Note: the PDK is modified. The flow below ran on IHP SG13G2 with a modified .lib file, in which the cells' delays, pin capacitances and power were randomly rescaled. The results are therefore not those of the original IHP SG13G2. The other PDK files (.lef, .gds, wire RC) are unchanged.

==> config.mk <==
export PLATFORM = ihp-sg13g2
export DESIGN_NAME = reg_scoreboard
export DESIGN_NICKNAME = d
export VERILOG_FILES = /design/src/rtl/reg_scoreboard.sv
export SDC_FILE = /design/constraint.sdc
export NUM_CORES = 1
export LEC_CHECK = 0
export CORE_MARGIN = 25
export CORE_UTILIZATION = 39
export CTS_BUF_LIST = sg13g2_buf_4 sg13g2_buf_8 sg13g2_buf_16
export DETAILED_ROUTE_END_ITERATION = 8
export DONT_BUFFER_PORTS = 1
export LIB_FILES = /design/modified/sg13g2_stdcell_typ_1p20V_25C.lib
export PLACE_DENSITY = 0.62
export RECOVER_POWER = 100
export SETUP_SLACK_MARGIN = 0.3
export SYNTH_ARGS = -nofsm -noshare
export SYNTH_HDL_FRONTEND = slang
export SYNTH_SLANG_ARGS = --single-unit
==> constraint.sdc <==
create_clock -name CLK -period 3.4 [get_ports CLK]
set_clock_uncertainty 0.1 [all_clocks]
set_input_delay 0.17 -clock CLK [delete_from_list [all_inputs] [get_ports CLK]]
set_output_delay 0.17 -clock CLK [all_outputs]
set_load 0.03 [all_outputs]
==> src/rtl/reg_scoreboard.sv <==
// Register scoreboard: per-register pending-write counters that gate decode issue on RAW hazards.
// Optional macro SCOREBOARD_BYPASS_EN lets a same-cycle retire clear a single-write hazard.
module reg_scoreboard #(
    parameter int                  ADDR_WID   = 4,
    parameter int                  NUM_OF_REG = 15,
    parameter logic [ADDR_WID-1:0] RNONE      = 4'hF,
    parameter int                  CNT_WID    = 2
) (
    input  logic                  CLK,
    input  logic                  RST,
    input  logic                  issue_valid,
    input  logic [ADDR_WID-1:0]   issue_srcA,
    input  logic [ADDR_WID-1:0]   issue_srcB,
    input  logic [ADDR_WID-1:0]   issue_destE,
    input  logic [ADDR_WID-1:0]   issue_destM,
    output logic                  issue_ready,
    input  logic                  wb_valid,
    input  logic [ADDR_WID-1:0]   wb_destE,
    input  logic [ADDR_WID-1:0]   wb_destM,
    output logic [NUM_OF_REG-1:0] pending_mask,
    output logic                  err_underflow
);

    localparam logic [CNT_WID-1:0] CNT_MAX = {CNT_WID{1'b1}};
    localparam logic [CNT_WID-1:0] CNT_ONE = CNT_WID'(1);

    function automatic logic id_ok(input logic [ADDR_WID-1:0] id);
        return (id != RNONE) && (int'(id) < NUM_OF_REG);
    endfunction

    logic [CNT_WID-1:0]    r_cnt [NUM_OF_REG];
    logic [NUM_OF_REG-1:0] r_pending;
    logic                  r_err;

    logic                  w_a_ok, w_b_ok, w_de_ok, w_dm_ok, w_we_ok, w_wm_ok;
    logic [CNT_WID-1:0]    w_cnt_a, w_cnt_b, w_cnt_de, w_cnt_dm;
    logic                  w_byp_a, w_byp_b;
    logic                  w_haz_a, w_haz_b, w_sat_e, w_sat_m;
    logic                  w_fire;
    logic [NUM_OF_REG-1:0] w_inc, w_dec, w_uflow, w_pending_nxt;
    logic [CNT_WID-1:0]    w_cnt_nxt [NUM_OF_REG];

    assign w_a_ok  = id_ok(issue_srcA);
    assign w_b_ok  = id_ok(issue_srcB);
    assign w_de_ok = id_ok(issue_destE);
    assign w_dm_ok = id_ok(issue_destM);
    assign w_we_ok = id_ok(wb_destE);
    assign w_wm_ok = id_ok(wb_destM);

    // Out-of-range ids match no entry, so their looked-up count reads as zero.
    // NOTE: every always_comb output gets a default first so no path leaves it unassigned and infers a latch.
    always_comb begin
        w_cnt_a  = '0;
        w_cnt_b  = '0;
        w_cnt_de = '0;
        w_cnt_dm = '0;
        for (int r = 0; r < NUM_OF_REG; r++) begin
            if (issue_srcA  == ADDR_WID'(r)) w_cnt_a  = r_cnt[r];
            if (issue_srcB  == ADDR_WID'(r)) w_cnt_b  = r_cnt[r];
            if (issue_destE == ADDR_WID'(r)) w_cnt_de = r_cnt[r];
            if (issue_destM == ADDR_WID'(r)) w_cnt_dm = r_cnt[r];
        end
    end

    always_comb begin
`ifdef SCOREBOARD_BYPASS_EN
        // A lone outstanding write retiring now is forwarded, so the consumer need not wait.
        w_byp_a = wb_valid && (w_cnt_a == CNT_ONE) &&
                  ((issue_srcA == wb_destE) || (issue_srcA == wb_destM));
        w_byp_b = wb_valid && (w_cnt_b == CNT_ONE) &&
                  ((issue_srcB == wb_destE) || (issue_srcB == wb_destM));
`else
        w_byp_a = 1'b0;
        w_byp_b = 1'b0;
`endif
        w_haz_a = w_a_ok && (w_cnt_a != '0) && !w_byp_a;
        w_haz_b = w_b_ok && (w_cnt_b != '0) && !w_byp_b;
        w_sat_e = w_de_ok && (w_cnt_de == CNT_MAX);
        w_sat_m = w_dm_ok && (w_cnt_dm == CNT_MAX);
    end

    assign issue_ready = !(w_haz_a || w_haz_b || w_sat_e || w_sat_m);
    assign w_fire      = issue_valid && issue_ready;

    // destE == destM collapses to a single increment (and likewise for retire) because the bits are ORed.
    always_comb begin
        w_inc = '0;
        w_dec = '0;
        for (int r = 0; r < NUM_OF_REG; r++) begin
            w_inc[r] = w_fire && ((w_de_ok && (issue_destE == ADDR_WID'(r))) ||
                                  (w_dm_ok && (issue_destM == ADDR_WID'(r))));
            w_dec[r] = wb_valid && ((w_we_ok && (wb_destE == ADDR_WID'(r))) ||
                                    (w_wm_ok && (wb_destM == ADDR_WID'(r))));
        end
    end

    always_comb begin
        w_uflow       = '0;
        w_pending_nxt = '0;
        for (int r = 0; r < NUM_OF_REG; r++) begin
            w_cnt_nxt[r] = r_cnt[r];
            w_uflow[r]   = w_dec[r] && (r_cnt[r] == '0);
            unique case ({w_inc[r], w_dec[r]})
                2'b10:   w_cnt_nxt[r] = r_cnt[r] + CNT_ONE;
                2'b01:   w_cnt_nxt[r] = (r_cnt[r] == '0) ? '0 : r_cnt[r] - CNT_ONE;
                default: w_cnt_nxt[r] = r_cnt[r];
            endcase
            w_pending_nxt[r] = (w_cnt_nxt[r] != '0);
        end
    end

    // NOTE: the counter array is reset explicitly; a stale count after reset would forge a hazard forever.
    // NOTE: sequential state uses non-blocking assignments so every register samples pre-edge values.
    always_ff @(posedge CLK) begin
        if (RST) begin
            for (int r = 0; r < NUM_OF_REG; r++) r_cnt[r] <= '0;
            r_pending <= '0;
            r_err     <= 1'b0;
        end else begin
            for (int r = 0; r < NUM_OF_REG; r++) r_cnt[r] <= w_cnt_nxt[r];
            r_pending <= w_pending_nxt;
            r_err     <= r_err || (|w_uflow);
        end
    end

    assign pending_mask  = r_pending;
    assign err_underflow = r_err;

endmodule
==> ihp-sg13g2_excerpts/config.mk <==
# Some lines of ihp-sg13g2/config.mk
# The design's config.mk overrides what is set with ?=.
export DONT_USE_CELLS += \
sg13g2_lgcp_1 \
sg13g2_sighold \
sg13g2_slgcp_1 \
sg13g2_dfrbp_2
export MIN_ROUTING_LAYER    ?= Metal2
export MAX_ROUTING_LAYER    ?= Metal5
==> ihp-sg13g2_excerpts/tech.lef <==
# Some lines of ihp-sg13g2/lef/sg13g2_tech.lef
LAYER Metal2
  TYPE ROUTING ;
  DIRECTION VERTICAL ;
  PITCH 0.48 ;
  WIDTH 0.20 ;
END Metal2
LAYER Metal3
  TYPE ROUTING ;
  DIRECTION HORIZONTAL ;
  PITCH 0.42 ;
  WIDTH 0.20 ;
END Metal3
LAYER Metal4
  TYPE ROUTING ;
  DIRECTION VERTICAL ;
  PITCH 0.48 ;
  WIDTH 0.20 ;
END Metal4
LAYER Metal5
  TYPE ROUTING ;
  DIRECTION HORIZONTAL ;
  PITCH 0.42 ;
  WIDTH 0.20 ;
END Metal5
# Some lines of ihp-sg13g2/lef/sg13g2_stdcell.lef
SITE CoreSite
  CLASS CORE ;
  SIZE 0.48 BY 3.78 ;
END CoreSite
==> ihp-sg13g2_excerpts/setRC.tcl <==
# Some lines of ihp-sg13g2/setRC.tcl
# Resistance in kohm and capacitance in pF, per um of wire. Final timing uses extracted values instead.
set_layer_rc -layer Metal2 -resistance 2.53519E-03 -capacitance 1.69121E-04
set_layer_rc -layer Metal3 -resistance 1.54329E-03 -capacitance 1.82832E-04
set_layer_rc -layer Metal4 -resistance 6.31424E-04 -capacitance 1.66454E-04
set_layer_rc -layer Metal5 -resistance 6.84051E-04 -capacitance 8.57431E-05
set_wire_rc -signal -resistance 2.07259E-03 -capacitance 1.73072E-04
set_wire_rc -clock -resistance 2.48603E-03 -capacitance 1.44812E-04
==> ihp-sg13g2_excerpts/modified/cells.lib <==
/* modified .lib (not the original values) */
/* Excerpt of the modified library that the flow read. It holds, for a selection of cell families,
   the type with the most total area after synthesis of the first run. It also covers part of the
   worst setup path after layout of the first run. Some of that path's arcs have their delay table,
   with only the index points near the path's slews and loads. Where several tables fit an arc's
   edges, the slowest sets its delay; tables that set no delay on this path are left out. Further
   tables are examples, with their first few index points only. Other cells, attributes and tables
   are omitted. */
/* /design/modified/sg13g2_stdcell_typ_1p20V_25C.lib (modified) */
library (sg13g2_stdcell_typ_1p20V_25C) {
  delay_model : table_lookup;
  capacitive_load_unit (1,pf);
  leakage_power_unit : "1pW";
  time_unit : "1ns";
  voltage_unit : "1V";
  nom_voltage : 1.2;
  power_lut_template (POWER_7x7ds1) {
    variable_1 : input_transition_time;
    variable_2 : total_output_net_capacitance;
  }
  lu_table_template (TIMING_DELAY_7x7ds1) {
    variable_1 : input_net_transition;
    variable_2 : total_output_net_capacitance;
  }
  power_lut_template (passive_POWER_7x1ds1) {
    variable_1 : input_transition_time;
  }
  cell (sg13g2_a22oi_1) {
    area : 10.8486;
    cell_leakage_power : 61.1006;
    pin (Y) {
      direction : "output";
      function : "!((A1*A2)+(B1*B2))";
      max_capacitance : 0.3;
      timing () {
        related_pin : "A1";
        timing_sense : negative_unate;
        timing_type : combinational;
        when : "(A2 * B1)";
        cell_rise (TIMING_DELAY_7x7ds1) {
          index_1 ("0.0186, 0.0966");
          index_2 ("0.001, 0.0234");
          values ( \
            "0.0324452, 0.11133", \
            "0.0492168, 0.131314" \
          );
        }
      }
      internal_power () {
        related_pin : "B2";
        rise_power (POWER_7x7ds1) {
          index_1 ("0.0186, 0.0966, 0.174");
          index_2 ("0.001, 0.0234, 0.039");
          values ( \
            "0.00321135, 0.00351459, 0.00349995", \
            "0.00288272, 0.00323397, 0.00330895", \
            "0.00294775, 0.00320989, 0.0031993" \
          );
        }
      }
    }
    pin (A1) {
      direction : "input";
      capacitance : 0.0033519;
    }
    pin (A2) {
      direction : "input";
      capacitance : 0.00334335;
    }
    pin (B1) {
      direction : "input";
      capacitance : 0.0032809;
    }
    pin (B2) {
      direction : "input";
      capacitance : 0.00325662;
    }
  }
  cell (sg13g2_and2_1) {
    area : 9.072;
    cell_leakage_power : 61.9245;
    pin (X) {
      direction : "output";
      function : "(A*B)";
      max_capacitance : 0.3;
    }
    pin (A) {
      direction : "input";
      capacitance : 0.0019832;
    }
    pin (B) {
      direction : "input";
      capacitance : 0.00197817;
    }
  }
  cell (sg13g2_and3_1) {
    area : 12.7008;
    pin (X) {
      direction : "output";
      function : "(A*B*C)";
      max_capacitance : 0.3;
      timing () {
        related_pin : "C";
        timing_sense : positive_unate;
        timing_type : combinational;
        cell_rise (TIMING_DELAY_7x7ds1) {
          index_1 ("0.0186, 0.0966, 0.174");
          index_2 ("0.001, 0.0234");
          values ( \
            "0.111203, 0.19259", \
            "0.14256, 0.224652", \
            "0.165001, 0.248668" \
          );
        }
      }
    }
    pin (A) {
      direction : "input";
      capacitance : 0.00197786;
    }
    pin (B) {
      direction : "input";
      capacitance : 0.00196124;
    }
    pin (C) {
      direction : "input";
      capacitance : 0.00196753;
    }
  }
  cell (sg13g2_buf_1) {
    area : 7.2576;
    pin (X) {
      direction : "output";
      function : "A";
      max_capacitance : 0.3;
      timing () {
        related_pin : "A";
        timing_sense : positive_unate;
        timing_type : combinational;
        cell_rise (TIMING_DELAY_7x7ds1) {
          index_1 ("0.0966, 0.174");
          index_2 ("0.001, 0.0234, 0.039, 0.0648, 0.108");
          values ( \
            "0.0929312, 0.167135, 0.21602, 0.296453, 0.431227", \
            "0.116243, 0.191272, 0.240064, 0.320632, 0.455226" \
          );
        }
      }
    }
    pin (A) {
      direction : "input";
      capacitance : 0.00169754;
    }
  }
  cell (sg13g2_buf_4) {
    area : 14.5152;
    cell_leakage_power : 246.268;
    pin (X) {
      direction : "output";
      function : "A";
      max_capacitance : 1.2;
    }
    pin (A) {
      direction : "input";
      capacitance : 0.00277661;
    }
  }
  cell (sg13g2_dfrbpq_1) {
    area : 48.9888;
    cell_leakage_power : 219.522;
    pin (Q) {
      direction : "output";
      function : "IQ";
      max_capacitance : 0.3;
      timing () {
        related_pin : "CLK";
        timing_sense : non_unate;
        timing_type : rising_edge;
        cell_fall (TIMING_DELAY_7x7ds1) {
          index_1 ("0.0186, 0.0966");
          index_2 ("0.001, 0.0234, 0.039, 0.0648");
          values ( \
            "0.103371, 0.140109, 0.1633, 0.201576", \
            "0.128569, 0.165392, 0.188674, 0.22693" \
          );
        }
      }
    }
    pin (CLK) {
      direction : "input";
      capacitance : 0.0025758;
      internal_power () {
        rise_power (passive_POWER_7x1ds1) {
          index_1 ("0.0186, 0.0966, 0.174");
          values ( \
            "0.0104945, 0.0101275, 0.0101526" \
          );
        }
      }
    }
    pin (D) {
      direction : "input";
      capacitance : 0.00132025;
    }
    pin (RESET_B) {
      direction : "input";
      capacitance : 0.00473059;
    }
    ff (IQ,IQN) {
      clear : "RESET_B'";
      clocked_on : "CLK";
      next_state : "D";
    }
  }
  cell (sg13g2_inv_1) {
    area : 5.4432;
    cell_leakage_power : 49.7725;
    pin (Y) {
      direction : "output";
      function : "!(A)";
      max_capacitance : 0.3;
      timing () {
        related_pin : "A";
        timing_sense : negative_unate;
        timing_type : combinational;
        cell_rise (TIMING_DELAY_7x7ds1) {
          index_1 ("0.0186, 0.0966, 0.174");
          index_2 ("0.001, 0.0234, 0.039");
          values ( \
            "0.0193308, 0.0798031, 0.120449", \
            "0.0374434, 0.119736, 0.162001", \
            "0.0464917, 0.151368, 0.198563" \
          );
        }
      }
    }
    pin (A) {
      direction : "input";
      capacitance : 0.00217926;
    }
  }
  cell (sg13g2_mux2_1) {
    area : 18.144;
    cell_leakage_power : 172.437;
    pin (X) {
      direction : "output";
      function : "(!S*A0)+(S*A1)";
      max_capacitance : 0.3;
      timing () {
        related_pin : "A1";
        timing_sense : positive_unate;
        timing_type : combinational;
        cell_fall (TIMING_DELAY_7x7ds1) {
          index_1 ("0.0186, 0.0966");
          index_2 ("0.001, 0.0234");
          values ( \
            "0.107663, 0.190662", \
            "0.142829, 0.226925" \
          );
        }
      }
    }
    pin (A0) {
      direction : "input";
      capacitance : 0.00216883;
    }
    pin (A1) {
      direction : "input";
      capacitance : 0.00225;
    }
    pin (S) {
      direction : "input";
      capacitance : 0.00393924;
    }
  }
  cell (sg13g2_nand3_1) {
    area : 9.072;
    cell_leakage_power : 54.0546;
    pin (Y) {
      direction : "output";
      function : "!(A*B*C)";
      max_capacitance : 0.3;
      timing () {
        related_pin : "A";
        timing_sense : negative_unate;
        timing_type : combinational;
        cell_rise (TIMING_DELAY_7x7ds1) {
          index_1 ("0.0186, 0.0966");
          index_2 ("0.001, 0.0234");
          values ( \
            "0.0225444, 0.0786607", \
            "0.0433789, 0.116484" \
          );
        }
      }
    }
    pin (A) {
      direction : "input";
      capacitance : 0.00311015;
    }
    pin (B) {
      direction : "input";
      capacitance : 0.00325025;
    }
    pin (C) {
      direction : "input";
      capacitance : 0.0032175;
    }
  }
  cell (sg13g2_nor2_1) {
    area : 7.2576;
    cell_leakage_power : 33.9986;
    pin (Y) {
      direction : "output";
      function : "!(A+B)";
      max_capacitance : 0.3;
      timing () {
        related_pin : "A";
        timing_sense : negative_unate;
        timing_type : combinational;
        cell_rise (TIMING_DELAY_7x7ds1) {
          index_1 ("0.0186, 0.0966, 0.174");
          index_2 ("0.001, 0.0234");
          values ( \
            "0.0264272, 0.108938", \
            "0.0413347, 0.128545", \
            "0.0494348, 0.145653" \
          );
        }
      }
      internal_power () {
        related_pin : "B";
        rise_power (POWER_7x7ds1) {
          index_1 ("0.0186, 0.0966, 0.174");
          index_2 ("0.001, 0.0234");
          values ( \
            "0.00309172, 0.00367", \
            "0.00297626, 0.00331942", \
            "0.00318954, 0.0032888" \
          );
        }
      }
    }
    pin (A) {
      direction : "input";
      capacitance : 0.00310149;
    }
    pin (B) {
      direction : "input";
      capacitance : 0.00297744;
    }
  }
  cell (sg13g2_o21ai_1) {
    area : 9.072;
    cell_leakage_power : 93.7136;
    pin (Y) {
      direction : "output";
      function : "!((A1+A2)*B1)";
      max_capacitance : 0.3;
      timing () {
        related_pin : "A2";
        timing_sense : negative_unate;
        timing_type : combinational;
        cell_fall (TIMING_DELAY_7x7ds1) {
          index_1 ("0.0186, 0.0966");
          index_2 ("0.001, 0.0234, 0.039");
          values ( \
            "0.0393224, 0.133673, 0.19786", \
            "0.0625656, 0.168741, 0.233757" \
          );
        }
      }
    }
    pin (A1) {
      direction : "input";
      capacitance : 0.00289953;
    }
    pin (A2) {
      direction : "input";
      capacitance : 0.00287292;
    }
    pin (B1) {
      direction : "input";
      capacitance : 0.00276028;
    }
  }
  cell (sg13g2_or4_1) {
    area : 14.5152;
    cell_leakage_power : 78.1887;
    pin (X) {
      direction : "output";
      function : "(A+B+C+D)";
      max_capacitance : 0.3;
      timing () {
        related_pin : "A";
        timing_sense : positive_unate;
        timing_type : combinational;
        cell_fall (TIMING_DELAY_7x7ds1) {
          index_1 ("0.0186, 0.0966");
          index_2 ("0.001, 0.0234");
          values ( \
            "0.152786, 0.224099", \
            "0.174258, 0.245554" \
          );
        }
      }
    }
    pin (A) {
      direction : "input";
      capacitance : 0.00256197;
    }
    pin (B) {
      direction : "input";
      capacitance : 0.00247218;
    }
    pin (C) {
      direction : "input";
      capacitance : 0.00243975;
    }
    pin (D) {
      direction : "input";
      capacitance : 0.00235847;
    }
  }
  cell (sg13g2_tiehi) {
    area : 7.2576;
    cell_leakage_power : 41.2269;
    pin (L_HI) {
      direction : "output";
      function : "1";
    }
  }
  cell (sg13g2_xnor2_1) {
    area : 14.5152;
    cell_leakage_power : 77.9068;
    pin (Y) {
      direction : "output";
      function : "!(A^B)";
      max_capacitance : 0.3;
      timing () {
        related_pin : "A";
        timing_sense : non_unate;
        timing_type : combinational;
        cell_rise (TIMING_DELAY_7x7ds1) {
          index_1 ("0.0186, 0.0966, 0.174");
          index_2 ("0.001, 0.0234");
          values ( \
            "0.0549401, 0.188279", \
            "0.0827572, 0.220769", \
            "0.100038, 0.248831" \
          );
        }
      }
    }
    pin (A) {
      direction : "input";
      capacitance : 0.00416012;
    }
    pin (B) {
      direction : "input";
      capacitance : 0.00376535;
    }
  }
}
The following results are with the modified .lib, not the original.
* Word-level counts from Yosys, hierarchy flattened
Memory sizes are Yosys's and may differ from the RTL's.
Cells that the tools add are included.
** Word-level totals
- Bits of input ports :: 28
- Output and inout bits :: 17
- Register bits :: 16
- Bits in latches :: 0
- Bits in writable memories :: 30
- ROM bits :: 0
- Memories :: 1
** Operators by class
- Div/mod/pow operators :: 0
- Add/sub/neg operators :: 30
- Multiplexer cells :: 108
- Magnitude comparators :: 6
- Shift-type cells :: 0
- Multipliers :: 0
- Reductions and logical operators :: 190
- Bitwise logic cells :: 15
- Eq/ne operators :: 122
** Memory list
- r_cnt :: words 15, bits a word 2, rd ports 15, clocked after Yosys merged registers in 0, wr ports 15, RTL line 31 : logic [CNT_WID-1:0] r_cnt [NUM_OF_REG];
** Operators by type and width (number)
- 2-to-1 mux 2 bit :: 90
- == test 4 bit, second input constant :: 42
- logical AND 1 bit :: 116
- == test 4 x 3 -> 1 bit, second input constant :: 24
- case mux 2 bit (2 select lines) :: 15
- == test 4 x 2 -> 1 bit, second input constant :: 12
- == test 2 bit, second input constant :: 17
- logical OR 1 bit :: 34
- nonzero test 2 bit :: 17
- adder 2 x 1 -> 2 bit, second input constant :: 15
- == test 2 x 1 -> 1 bit, second input constant :: 15
- zero test 2 bit :: 15
- subtractor 2 x 1 -> 2 bit, second input constant :: 15
- == test 4 x 1 -> 1 bit, second input constant :: 6
- zero test 4 bit :: 6
- less-than comparator 4 bit, second input constant :: 6
- != test 4 bit, second input constant :: 6
- bitwise OR 1 bit :: 15
- OR reduction 15 bit :: 1
- 2-to-1 mux 1 bit :: 3
- zero test 1 bit :: 1

* Longest topological paths before layout
Gate-level depths: netlist of the first run.
- Word-level depth :: 27
- Gate-level depth with buffers :: 14

* Worst setup path before layout of the first run
Ideal clock, no wire load.
- Path kind :: in2reg
- Start point :: input issue_destM[2]
- End point :: memory r_cnt[4][0], in the netlist r_cnt[0][8]
- Library setup time :: 0.080 ns
- Required time :: 3.220 ns
- Stages :: 13
- Setup slack :: 1.884 ns
- Arrival time :: 1.336 ns
- Path through :: buf_8 > buf_16 > and3_1 > o21ai_1 > o21ai_1 > or4_1 > a22oi_1 > buf_8 > buf_16 > and4_1 > buf_8 > nand4_1 > nand3_1
** RTL lines
- start, declared :: RTL line 15 : input logic [ADDR_WID-1:0] issue_destM,
- end, declared :: RTL line 31

* Cells and area after synthesis of the first run, for the excerpt's cell types
** Cells by type
- dfrbpq_1 :: number 46, total area 2253.5 um^2
- a22oi_1 :: number 54, total area 585.8 um^2
- nor2_1 :: number 73, total area 529.8 um^2
- o21ai_1 :: number 47, total area 426.4 um^2
- nand3_1 :: number 40, total area 362.9 um^2
- buf_4 :: number 21, total area 304.8 um^2
- and2_1 :: number 26, total area 235.9 um^2
- mux2_1 :: number 13, total area 235.9 um^2
- buf_1 :: number 26, total area 188.7 um^2
- inv_1 :: number 31, total area 168.7 um^2
- xnor2_1 :: number 9, total area 130.6 um^2
- or4_1 :: number 6, total area 87.1 um^2
- and3_1 :: number 3, total area 38.1 um^2
- tiehi :: number 1, total area 7.3 um^2
- other types (20) :: number 323, total area 3596.1 um^2
- all cells :: number 719, total area 9151.6 um^2

* Worst setup path after layout of the first run, arc by arc
Loads are pin plus wire capacitance. Wire resistance can move a delay away from a plain table lookup.
** Start of the path
- Path kind :: reg2out
- Clock arrival at the launching flip-flop :: 0.1942 ns
** Arc by arc
- dfrbpq_1 :: timing arc CLK -> Q, edges rise -> fall, input wire delay 0.0000 ns, input transition 0.0350 ns, fanout 7, output load 0.0285 pF, arc delay 0.1528 ns, output arrival 0.3470 ns
- buf_1 :: timing arc A -> X, edges fall -> fall, input wire delay 0.0003 ns, input transition 0.0622 ns, fanout 4, output load 0.0251 pF, arc delay 0.1462 ns, output arrival 0.4935 ns
- mux2_1 :: timing arc A1 -> X, edges fall -> fall, input wire delay 0.0004 ns, input transition 0.0940 ns, fanout 1, output load 0.0039 pF, arc delay 0.1527 ns, output arrival 0.6466 ns
- a221oi_1 :: timing arc A2 -> Y, edges fall -> rise, input wire delay 0.0000 ns, input transition 0.0430 ns, fanout 1, output load 0.0044 pF, arc delay 0.0949 ns, output arrival 0.7415 ns
- o21ai_1 :: timing arc A2 -> Y, edges rise -> fall, input wire delay 0.0000 ns, input transition 0.0748 ns, fanout 1, output load 0.0046 pF, arc delay 0.0726 ns, output arrival 0.8142 ns
- or4_1 :: timing arc A -> X, edges fall -> fall, input wire delay 0.0000 ns, input transition 0.0506 ns, fanout 1, output load 0.0075 pF, arc delay 0.1822 ns, output arrival 0.9964 ns
- a22oi_1 :: timing arc A1 -> Y, edges fall -> rise, input wire delay 0.0001 ns, input transition 0.0446 ns, fanout 4, output load 0.0179 pF, arc delay 0.0982 ns, output arrival 1.0947 ns
- and3_1 :: timing arc C -> X, edges rise -> rise, input wire delay 0.0003 ns, input transition 0.1090 ns, fanout 4, output load 0.0190 pF, arc delay 0.2123 ns, output arrival 1.3073 ns
- buf_1 :: timing arc A -> X, edges rise -> rise, input wire delay 0.0004 ns, input transition 0.1025 ns, fanout 7, output load 0.0318 pF, arc delay 0.1952 ns, output arrival 1.5029 ns
- buf_1 :: timing arc A -> X, edges rise -> rise, input wire delay 0.0004 ns, input transition 0.1519 ns, fanout 8, output load 0.0657 pF, arc delay 0.3156 ns, output arrival 1.8189 ns
** End of the path
- Arrival time :: 1.8209 ns
- Required time :: 3.1300 ns
- Setup slack :: 1.3091 ns

The following results are with the modified .lib, not the original.
==> results of run 1 <==
area by class of cell:
class	instances	area [um^2]	share of cell area (%)
Sequential cell	46	2250	25.6
Multi-Input combinational cell	548	5510	62.7
Inverter	32	176	2.00
Timing Repair Buffer	34	274	3.12
Tie cell	46	334	3.80
Clock buffer	11	241	2.75
registers in the layout, summed over array words and instances, names as in the netlist:
register	count
pending_mask	15
r_cnt	30
err_underflow	1
through the flow:
step / total power, mW / instances / worst slack [ps] / hold slack, ps / area, um^2
after CTS: 1.30 / 713 / 1330 / 8.92 / 8760
final: 1.29 / 717 / 1310 / 0.0563 / 8790
after detailed placement: 0.906 / 699 / 1440 / 121 / 8470
after floorplan: 0.928 / 764 / 1880 / 159 / 9480
after global placement: 0.903 / 699 / 1500 / 115 / 8470
after global routing: 1.34 / 717 / 1170 / 7.47 / 8790
cell families (layout without fill, tap and decap cells):
logic type	after synthesis	count (layout)	share of synthesized area, %
AOI/OAI and AO/OA	170	170	19.1
DFF	46	46	24.6
buffers and inverters	124	77	15.1
xor gates and xnor gates	9	9	1.43
other	1	46	0.0793
muxes	16	16	3.83
and+or+nand+nor	353	353	35.9
cells in the final DEF, fill, tap and decap left out, types with 9 or more instances in the layout:
| cell type | Yosys | final |
|---|---|---|
| mux2_1 | 13 | 13 |
| nor3_1 | 26 | 26 |
| inv_1 | 31 | 31 |
| xnor2_1 | 9 | 9 |
| nor2_1 | 73 | 73 |
| nand2b_1 | 34 | 34 |
| dfrbpq_1 | 46 | 46 |
| nand3_1 | 40 | 40 |
| and2_1 | 26 | 26 |
| o21ai_1 | 47 | 47 |
| nand3b_1 | 19 | 19 |
| a21oi_1 | 48 | 48 |
| and4_1 | 13 | 13 |
| a221oi_1 | 16 | 16 |
| a22oi_1 | 54 | 54 |
| buf_1 | 26 | 31 |
| nand4_1 | 23 | 23 |
| tiehi | 1 | 46 |
| nor2b_1 | 38 | 38 |
| buf_8 | 11 | 9 |
| nand2_1 | 31 | 31 |
critical path: stages (launching register included):
cell	delay, ps
dfrbpq_1	150
buf_1	150
mux2_1	150
a221oi_1	90
o21ai_1	70
or4_1	180
a22oi_1	100
and3_1	210
buf_1	200
buf_1	320
worst paths after layout:
kind | start | endpoint | slack (ps) | cells past startpoint
max reg2reg | r_cnt[0][15] | r_cnt[0][0] | 1390 | 11
min | RST | r_cnt[0][11] | 0.06 | 3
min reg2reg | r_cnt[0][1] | pending_mask[0] | 130 | 2
max | r_cnt[0][15] | issue_ready | 1310 | 9
timing repair:
item | CTS | global route
endpoints found under the setup margin | 0 | 0
resized for setup | 0 | 0
hold endpoints to repair | 23 | 0
hold buffers | 3 | 0
metal layers:
metal	wire length (um)	vias up	part of all wire (%)	GRT usage [%]
Metal1	-	2518	-	-
Metal2	10800	2448	47	18.0
Metal3	10200	298	44	11.3
Metal4	1930	17	8.3	0.645
Metal5	198	-	0.85	0.243
power groups by stage:
stage	combinational (mW)	sequential (mW)	clock, mW
after floorplan	0.201	0.728	0
after global placement	0.166	0.737	0
after detailed placement	0.169	0.737	0
after CTS	0.176	0.730	0.392
after global routing	0.195	0.730	0.411
final	0.181	0.730	0.378
==> flow_summary_export.csv, run 1 <==
group,metric,value,unit
sta,tightest_slew,304,ps
die,io_pins,45,
die,taps,0,
die,rows,40,
sta,slew_headroom,87.9,%
yosys,ys_ff_latch,46,
cells_and_area,drive_gt1_share,1.95,%
power,p_comb_share,14.0,%
place,gp_congestion,0.533,
sta,maxSlewViolCount,0,
cells_and_area,antenna_cells,0,
run_status,outcome,"completed",
cts,clkTransAtPathRegs,40,ps
power,power.switching,0.248,mW
cells_and_area,fillers,1560,
yosys,syn-instance-count,719,
yosys,synth_common_cells,"nor2_1, a22oi_1, a21oi_1",
routing,routed_wl,23200,um
cts,clock-sinks,46,
critical_path,crit_fanout,8,
routing,wl_per_cell,32.3,um
yosys,synth_top_cell_area_share,24.6,%
critical_path,arrival,1820,ps
min_path,hold_class,"in -> reg",
sta,tns,0,ps
power,power_leakage,628,nW
routing,drt_first_pass_iters,4,
grt,grt_antenna_before_repair,0,
yosys,synth.most_common_cell,"nor2_1",
yosys,ys.flop_type,"dfrbpq_1",
cells_and_area,utilization,38.1,%
sta,rsz0062_at_grt,"no",
cts,cts_root_buf,"buf_8",
grt,grt.total_usage,7.37,%
yosys,ys_seq_area_share,24.6,%
grt,grt_pass1_wl,34900,um
cts,postCtsSetupBuffers,0,
sta,final-setup-viol-count,0,
die,initial_core_util,39.7,%
yosys,synth_area_leader_cell,"dfrbpq_1",
grt,grt_overflow,0,
routing,drcViolationCount,0,
sta,fmax,478,MHz
power,p_sw_share,19.3,%
routing,drtAntennaViolNets,0,
sta,finalCriticalPeriod,2090,ps
place,hpwl,17800,um
yosys,yosys_warnings,2,
critical_path,path_class,"reg -> out",
yosys,syn_area,0.00915,mm^2
critical_path,start_kind,"flip-flop",
power,internal_power,1.04,mW
place,port_buffers,0,
cts,cts_made_buffers,9,
routing,num_vias,5281,
sta,drv_fanout,0,
grt,grt_max_degree,26,
power,vdd_ir_drop_max,2430,uV
sta,hold_viol,0,
critical_path,end_kind,"output port",
cts,insertion_delay,190,ps
yosys,yosys-top-cells-area,"dfrbpq_1, a22oi_1, nor2_1",
power,p_clk_share,29.3,%
power,powerDensity,147,mW/mm^2
routing,viasPerCell,7.37,
cts,cts-htree-levels,3,
cts,cts_tree,"done",
sta,finalCritPeriodShare,61.5,%
yosys,syn_area_per_cell,12.7,um^2
yosys,synth_cell_types,34,
critical_path,cp_data_required_time,3130,ps
die,die-width,203,um
die,core-area,0.0231,mm^2
die,die_h,203,um
power,p_seq_share,56.6,%
grt,grt_pass1_vias,4981,
cells_and_area,syn_to_final_growth,-3.98,%
flow_run,cap_viol_max_count,0,
die,dieArea,0.0413,mm^2
cts,clockBufferDepth,2,
routing,drt-initial-drc-count,500,
cells_and_area,nNetsFinal,745,
Note: power is estimated with default switching activity, not from simulation.
==> run 2: changes to the inputs <==
--- a/config.mk
+++ b/config.mk
@@ -11,7 +11,7 @@
 export DETAILED_ROUTE_END_ITERATION = 8
 export DONT_BUFFER_PORTS = 1
 export LIB_FILES = /design/modified/sg13g2_stdcell_typ_1p20V_25C.lib
-export PLACE_DENSITY = 0.62
+export PLACE_DENSITY = 0.64
 export RECOVER_POWER = 100
 export SETUP_SLACK_MARGIN = 0.3
 export SYNTH_ARGS = -nofsm -noshare
==> constraint.sdc (replaced) <==
create_clock -name CLK -period 1.7 [get_ports CLK]
set_clock_uncertainty 0.1 [all_clocks]
set_input_delay 0.085 -clock CLK [delete_from_list [all_inputs] [get_ports CLK]]
set_output_delay 0.085 -clock CLK [all_outputs]
set_load 0.03 [all_outputs]
The following results are with the modified .lib, not the original.
==> run 2 against run 1 <==
Die area did not move. Highest routed layer unchanged. Critical path depth rose by 1. Power increased by 110%. Hold slack got worse by 170 ps. Worst setup slack lost 1200 ps. Sequential power is 100% higher. Largest cell class unchanged. Sequential share of layout area is 2.0 points lower. Register-to-register slack got worse by 1300 ps. Critical path type is now reg -> reg. Global-route usage is 0.075 points higher. Clock-buffer cell count is the same. The flow now finishes with violations (negative hold slack). Final cell count grew 7.3%. First-iteration DRC count up 2.8%.
==> flow_summary_export.csv, run 2 (synthesized netlist as in run 1, its figures left out) <==
group,metric,value,unit
run_status,outcome,"complete, but fails checks",
die,initial_core_util,39.7,%
critical_path,start_kind,"flip-flop",
critical_path,arrival,1570,ps
power,p_comb_share,16.4,%
sta,finalCriticalPeriod,1570,ps
critical_path,cpMostUsedCell,"buf_8",
cells_and_area,regMostFlops,"r_cnt",
critical_path,reg2reg_from,"r_cnt[0][19]",
routing,wl_per_cell,30.1,um
grt,grt.total_usage,7.45,%
die,die_h,203,um
sta,finalCritPeriodShare,92.4,%
cts,cts_tree,"done",
grt,grt_overflow,0,
min_path,hold_class,"in -> reg",
sta,tns,0,ps
sta,fmax,637,MHz
power,vdd_ir_drop_max,2960,uV
routing,drt_first_pass_iters,4,
critical_path,rr_worst_depth,10,
critical_path,crit_fanout,5,
cts,cts_made_buffers,9,
min_path,min_to,"pending_mask[7]",
grt,grt_antenna_before_repair,0,
run_status,failed_checks,"negative hold slack",
cts,cts-htree-levels,3,
routing,drcViolationCount,0,
critical_path,rr_endpoint,"r_cnt[0][12]",
critical_path,end_kind,"flip-flop",
cts,cts_root_buf,"buf_8",
routing,routed_wl,23200,um
power,p_seq_share,54.7,%
routing,num_vias,5382,
die,dieArea,0.0413,mm^2
routing,drt-initial-drc-count,514,
cts,clkTransAtPathRegs,30,ps
sta,tightest_slew,279,ps
power,power.switching,0.514,mW
grt,grt_pass1_vias,5061,
routing,wl_metal2,11500,um
routing,highest_layer,"Metal5",
sta,slew_headroom,88.9,%
cells_and_area,largest_reg_flops,30,
critical_path,rrSetupSlack,130,ps
routing,viasPerCell,7.00,
die,taps,0,
critical_path,path_class,"reg -> reg",
die,core-area,0.0231,mm^2
cells_and_area,syn_to_final_growth,5.25,%
critical_path,cp_data_required_time,1700,ps
cts,clockBufferDepth,2,
cells_and_area,nNetsFinal,797,
power,internal_power,2.15,mW
power,powerDensity,277,mW/mm^2
die,io_pins,45,
critical_path,cp_cell_sequence,"mux4_1 -> nand2_1 -> o21ai_1 -> or4_1 -> a22oi_1 -> buf_8 -> buf_8 -> and4_1 -> xnor2_1 -> a221oi_1",
place,gp_congestion,0.512,
sta,final-setup-viol-count,0,
power,p_sw_share,19.3,%
critical_path,crit_path_top_delay_cell,"mux4_1",
cts,insertion_delay,200,ps
die,rows,40,
cells_and_area,drive_gt1_share,7.28,%
cts,clock-sinks,46,
sta,drv_fanout,0,
routing,drtAntennaViolNets,0,
routing,wl_metal4,1420,um
power,power_leakage,601,nW
cells_and_area,layout_commonest_cell,"nor2_1",
sta,rsz0062_at_grt,"yes",
place,port_buffers,0,
cts,cts_hold_buf,20,
flow_run,cap_viol_max_count,0,
critical_path,slowest_delay,220,ps
grt,grt_max_degree,50,
sta,maxSlewViolCount,0,
cells_and_area,final_cell_mix,"nor2_1, a22oi_1, o21ai_1, buf_1, tiehi",
grt,grt_pass1_wl,35200,um
sta,hold_viol,27,
power,p_clk_share,29.0,%
sta,hold_ws,-172,ps
min_path,whs_path_depth,1,
min_path,hp-start,"RST",
die,die-width,203,um
cells_and_area,antenna_cells,0,
routing,wl_metal3,10200,um
place,hpwl,17100,um
## run 2: critical path, delay by kind of cell, from the launching register on
family | cells | cell delay, ps
buffers and inverters | 2 | 210
XOR/XNOR | 1 | 100
flip-flops | 1 | 140
AND/OR/NAND/NOR | 3 | 430
AO/OA/AOI/OAI | 3 | 290
multiplexers | 1 | 220
## run 2: how the worst max path moves through the flow
stage	start	end	slack, ps	cells after the start
2_1_floorplan	issue_destM[2]	r_cnt[0][8]	290	13
5_1_grt	r_cnt[0][24]	issue_ready	40	9
3_5_place_dp	r_cnt[0][1]	r_cnt[0][4]	100	9
4_1_cts	r_cnt[0][28]	issue_ready	190	8
6_report	r_cnt[0][19]	r_cnt[0][12]	130	10
3_3_place_gp	r_cnt[0][15]	issue_ready	100	8
## run 2: what timing repair did
action,4_1_cts,5_1_grt
setup buffers,26,4
pin swaps,37,21
gates resized for setup,53,15
endpoints found under the setup margin,46,46
hold endpoints to repair,37,22
## run 2: through the flow
stage	std cells	worst slack [ps]	area [um^2]	total power, mW	util (%)
after detailed placement	708	97.9	8540	1.81	37.0
after CTS	765	187	9550	2.68	41.4
final	769	129	9630	2.67	41.7
after floorplan	764	288	9520	1.86	-
after global routing	769	44.1	9630	2.77	41.7
after global placement	708	104	8540	1.81	37.0
## run 2: routing by layer
metal / GRT usage, % / vias to the layer above
Metal1: - / 2617
Metal2: 18.7 / 2546
Metal3: 11.5 / 215
Metal4: 0.455 / 4
Metal5: 0 / -
## run 2: power by group through the flow
stage | clock network, mW | registers, mW | logic [mW]
2_1_floorplan | 0 | 1.46 | 0.408
3_3_place_gp | 0 | 1.47 | 0.337
3_5_place_dp | 0 | 1.47 | 0.338
4_1_cts | 0.798 | 1.46 | 0.421
5_1_grt | 0.837 | 1.46 | 0.469
6_report | 0.773 | 1.46 | 0.436
## run 2: area by class of cell
class	count	area, um^2
clock buffers	11	241
fillers	1515	13400
inverters	32	180
multi-input cells	548	5550
flip-flops and latches	46	2280
tie cells	46	334
repair buffers	86	1050
==> run 3: changes to the inputs <==
--- a/config.mk
+++ b/config.mk
@@ -11,7 +11,7 @@
 export DETAILED_ROUTE_END_ITERATION = 8
 export DONT_BUFFER_PORTS = 1
 export LIB_FILES = /design/modified/sg13g2_stdcell_typ_1p20V_25C.lib
-export PLACE_DENSITY = 0.64
+export PLACE_DENSITY_LB_ADDON = 0.2
 export RECOVER_POWER = 100
 export SETUP_SLACK_MARGIN = 0.3
 export SYNTH_ARGS = -nofsm -noshare
The following results are with the modified .lib, not the original.
==> run 3 against run 2 <==
The flow now finishes without violations. Hold slack improved by 180 ps. Flip-flop and latch count unchanged. Critical path depth increased by 2. Critical endpoint is now pending_mask[3]. First-iteration DRC count increased by 0.78%. Combinational power increased by 9.2%. Worst setup slack got worse by 34 ps. Clock power decreased by 0.9%. Sequential share of layout area decreased by 0.25 points.
==> flow_summary_export.csv, run 3 (synthesized netlist as in run 1, its figures left out) <==
group,metric,value,unit
routing,routed_wl,24400,um
critical_path,end_kind,"flip-flop",
power,p_clk_share,28.3,%
cells_and_area,syn_to_final_growth,6.44,%
critical_path,path_buf_inv,4,
routing,drt_first_pass_iters,5,
sta,slew_headroom,89.0,%
critical_path,cp_top_family,"simple AND/OR/NAND/NOR gates",
grt,grt_pass1_vias,5099,
place,placedCellCount,707,
grt,grt.total_usage,7.75,%
power,internal_power,2.18,mW
cells_and_area,nNetsFinal,798,
cells_and_area,instances_no_fill,770,
die,taps,0,
power,vdd_ir_drop_max,3200,uV
grt,grt_overflow,0,
cts,cts_made_buffers,9,
grt,grt_antenna_before_repair,0,
cts,cts_tree,"done",
cells_and_area,layout_commonest_cell,"nor2_1",
sta,tightest_slew,275,ps
cells_and_area,regMostFlops,"r_cnt",
sta,fin_ws,95.6,ps
grt,grt_pass1_wl,36500,um
critical_path,path_class,"reg -> reg",
power,p_comb_share,17.6,%
die,io_pins,45,
die,rows,40,
cts,insertion_delay,190,ps
sta,drv_fanout,0,
cts,clock-sinks,46,
critical_path,start_kind,"flip-flop",
critical_path,cp_data_required_time,1710,ps
sta,tns,0,ps
place,gp_congestion,0.541,
sta,maxSlewViolCount,0,
power,powerDensity,277,mW/mm^2
cells_and_area,final_cell_mix,"nor2_1, a22oi_1, buf_1",
critical_path,cp_cell_sequence,"buf_1 -> mux2_1 -> and3_1 -> nor4_2 -> nand3_1 -> a22oi_1 -> buf_1 -> buf_1 -> and4_2 -> buf_1 -> o21ai_1 -> a21oi_1",
die,die_h,203,um
place,hpwl,18000,um
power,power.switching,0.525,mW
cts,cts_root_buf,"buf_8",
grt,grt_max_degree,29,
critical_path,cpMostUsedCell,"buf_1",
cells_and_area,regArea,0.00228,mm^2
routing,drtAntennaViolNets,0,
sta,fmax,623,MHz
cts,clockBufferDepth,2,
cts,clkTransAtPathRegs,40,ps
cells_and_area,largest_reg_flops,30,
die,dieArea,0.0413,mm^2
sta,finalCriticalPeriod,1600,ps
routing,drt-initial-drc-count,518,
place,port_buffers,0,
place,place_ws,64.7,ps
flow_run,cap_viol_max_count,0,
cells_and_area,drive_gt1_share,7.92,%
cells_and_area,fillers,1521,
power,p_sw_share,19.4,%
routing,num_vias,5460,
critical_path,arrival,1620,ps
die,initial_core_util,39.7,%
critical_path,crit_path_top_delay_cell,"and4_2",
power,p_seq_share,54.0,%
die,core-area,0.0231,mm^2
sta,rsz0062_at_grt,"yes",
min_path,hold_class,"in -> reg",
sta,finalCritPeriodShare,94.4,%
cells_and_area,utilization,42.2,%
sta,hold_viol,0,
routing,wl_per_cell,31.7,um
cts,cts-htree-levels,3,
run_status,outcome,"completed",
routing,viasPerCell,7.09,
critical_path,crit_fanout,5,
die,die-width,203,um
routing,drcViolationCount,0,
critical_path,slowest_delay,250,ps
sta,hold_ws,8.63,ps
cells_and_area,antenna_cells,0,
power,power_leakage,596,nW
sta,final-setup-viol-count,0,
cells_and_area,multi_input_area,0.00557,mm^2
==> run 3: layer usage <==
metal | GRT usage (%) | share of wire [%] | vias up | wire length, um
Metal3 | 12.5 | 45 | 270 | 10900
Metal1 | - | - | 2626 | -
Metal2 | 18.7 | 48 | 2554 | 11800
Metal4 | 0.518 | 6.6 | 10 | 1620
Metal5 | 0 | 0.41 | - | 100
==> run 3: worst paths after layout <==
path           startpoint               to  slack [ps]  cells past startpoint
max          r_cnt[0][28]  pending_mask[3]         100                     12
min                   RST    err_underflow           9                      2
max reg2reg  r_cnt[0][28]  pending_mask[3]         100                     12
min reg2reg  r_cnt[0][10]     r_cnt[0][10]         130                      1
==> run 3: layout make-up <==
cell class	count	area share (%)
multi-input combinational	548	57.2
sequential	46	23.4
timing repair buffer	87	11.7
tie	46	3.43
clock buffer	11	2.48
inverter	32	1.86
==> run 3: timing repair <==
action,CTS,global route
hold buffers,20,0
setup buffers,21,7
endpoints found under the setup margin,46,46
pin swaps,32,19
resized for setup,62,12
endpoints found under the hold margin,39,0
==> run 3: stage by stage <==
stage | power, mW | cell area, um^2
after detailed placement | 1.82 | 8530
after CTS | 2.70 | 9600
after global placement | 1.81 | 8530
after floorplan | 1.86 | 9520
after global routing | 2.80 | 9740
final | 2.70 | 9740
==> run 3: power by group through the flow <==
stage | Combinational [mW] | Clock [mW] | Sequential (mW)
final | 0.476 | 0.766 | 1.46
after global routing | 0.508 | 0.830 | 1.46
after CTS | 0.447 | 0.787 | 1.46
after detailed placement | 0.343 | 0 | 1.48
after global placement | 0.338 | 0 | 1.48
after floorplan | 0.408 | 0 | 1.46
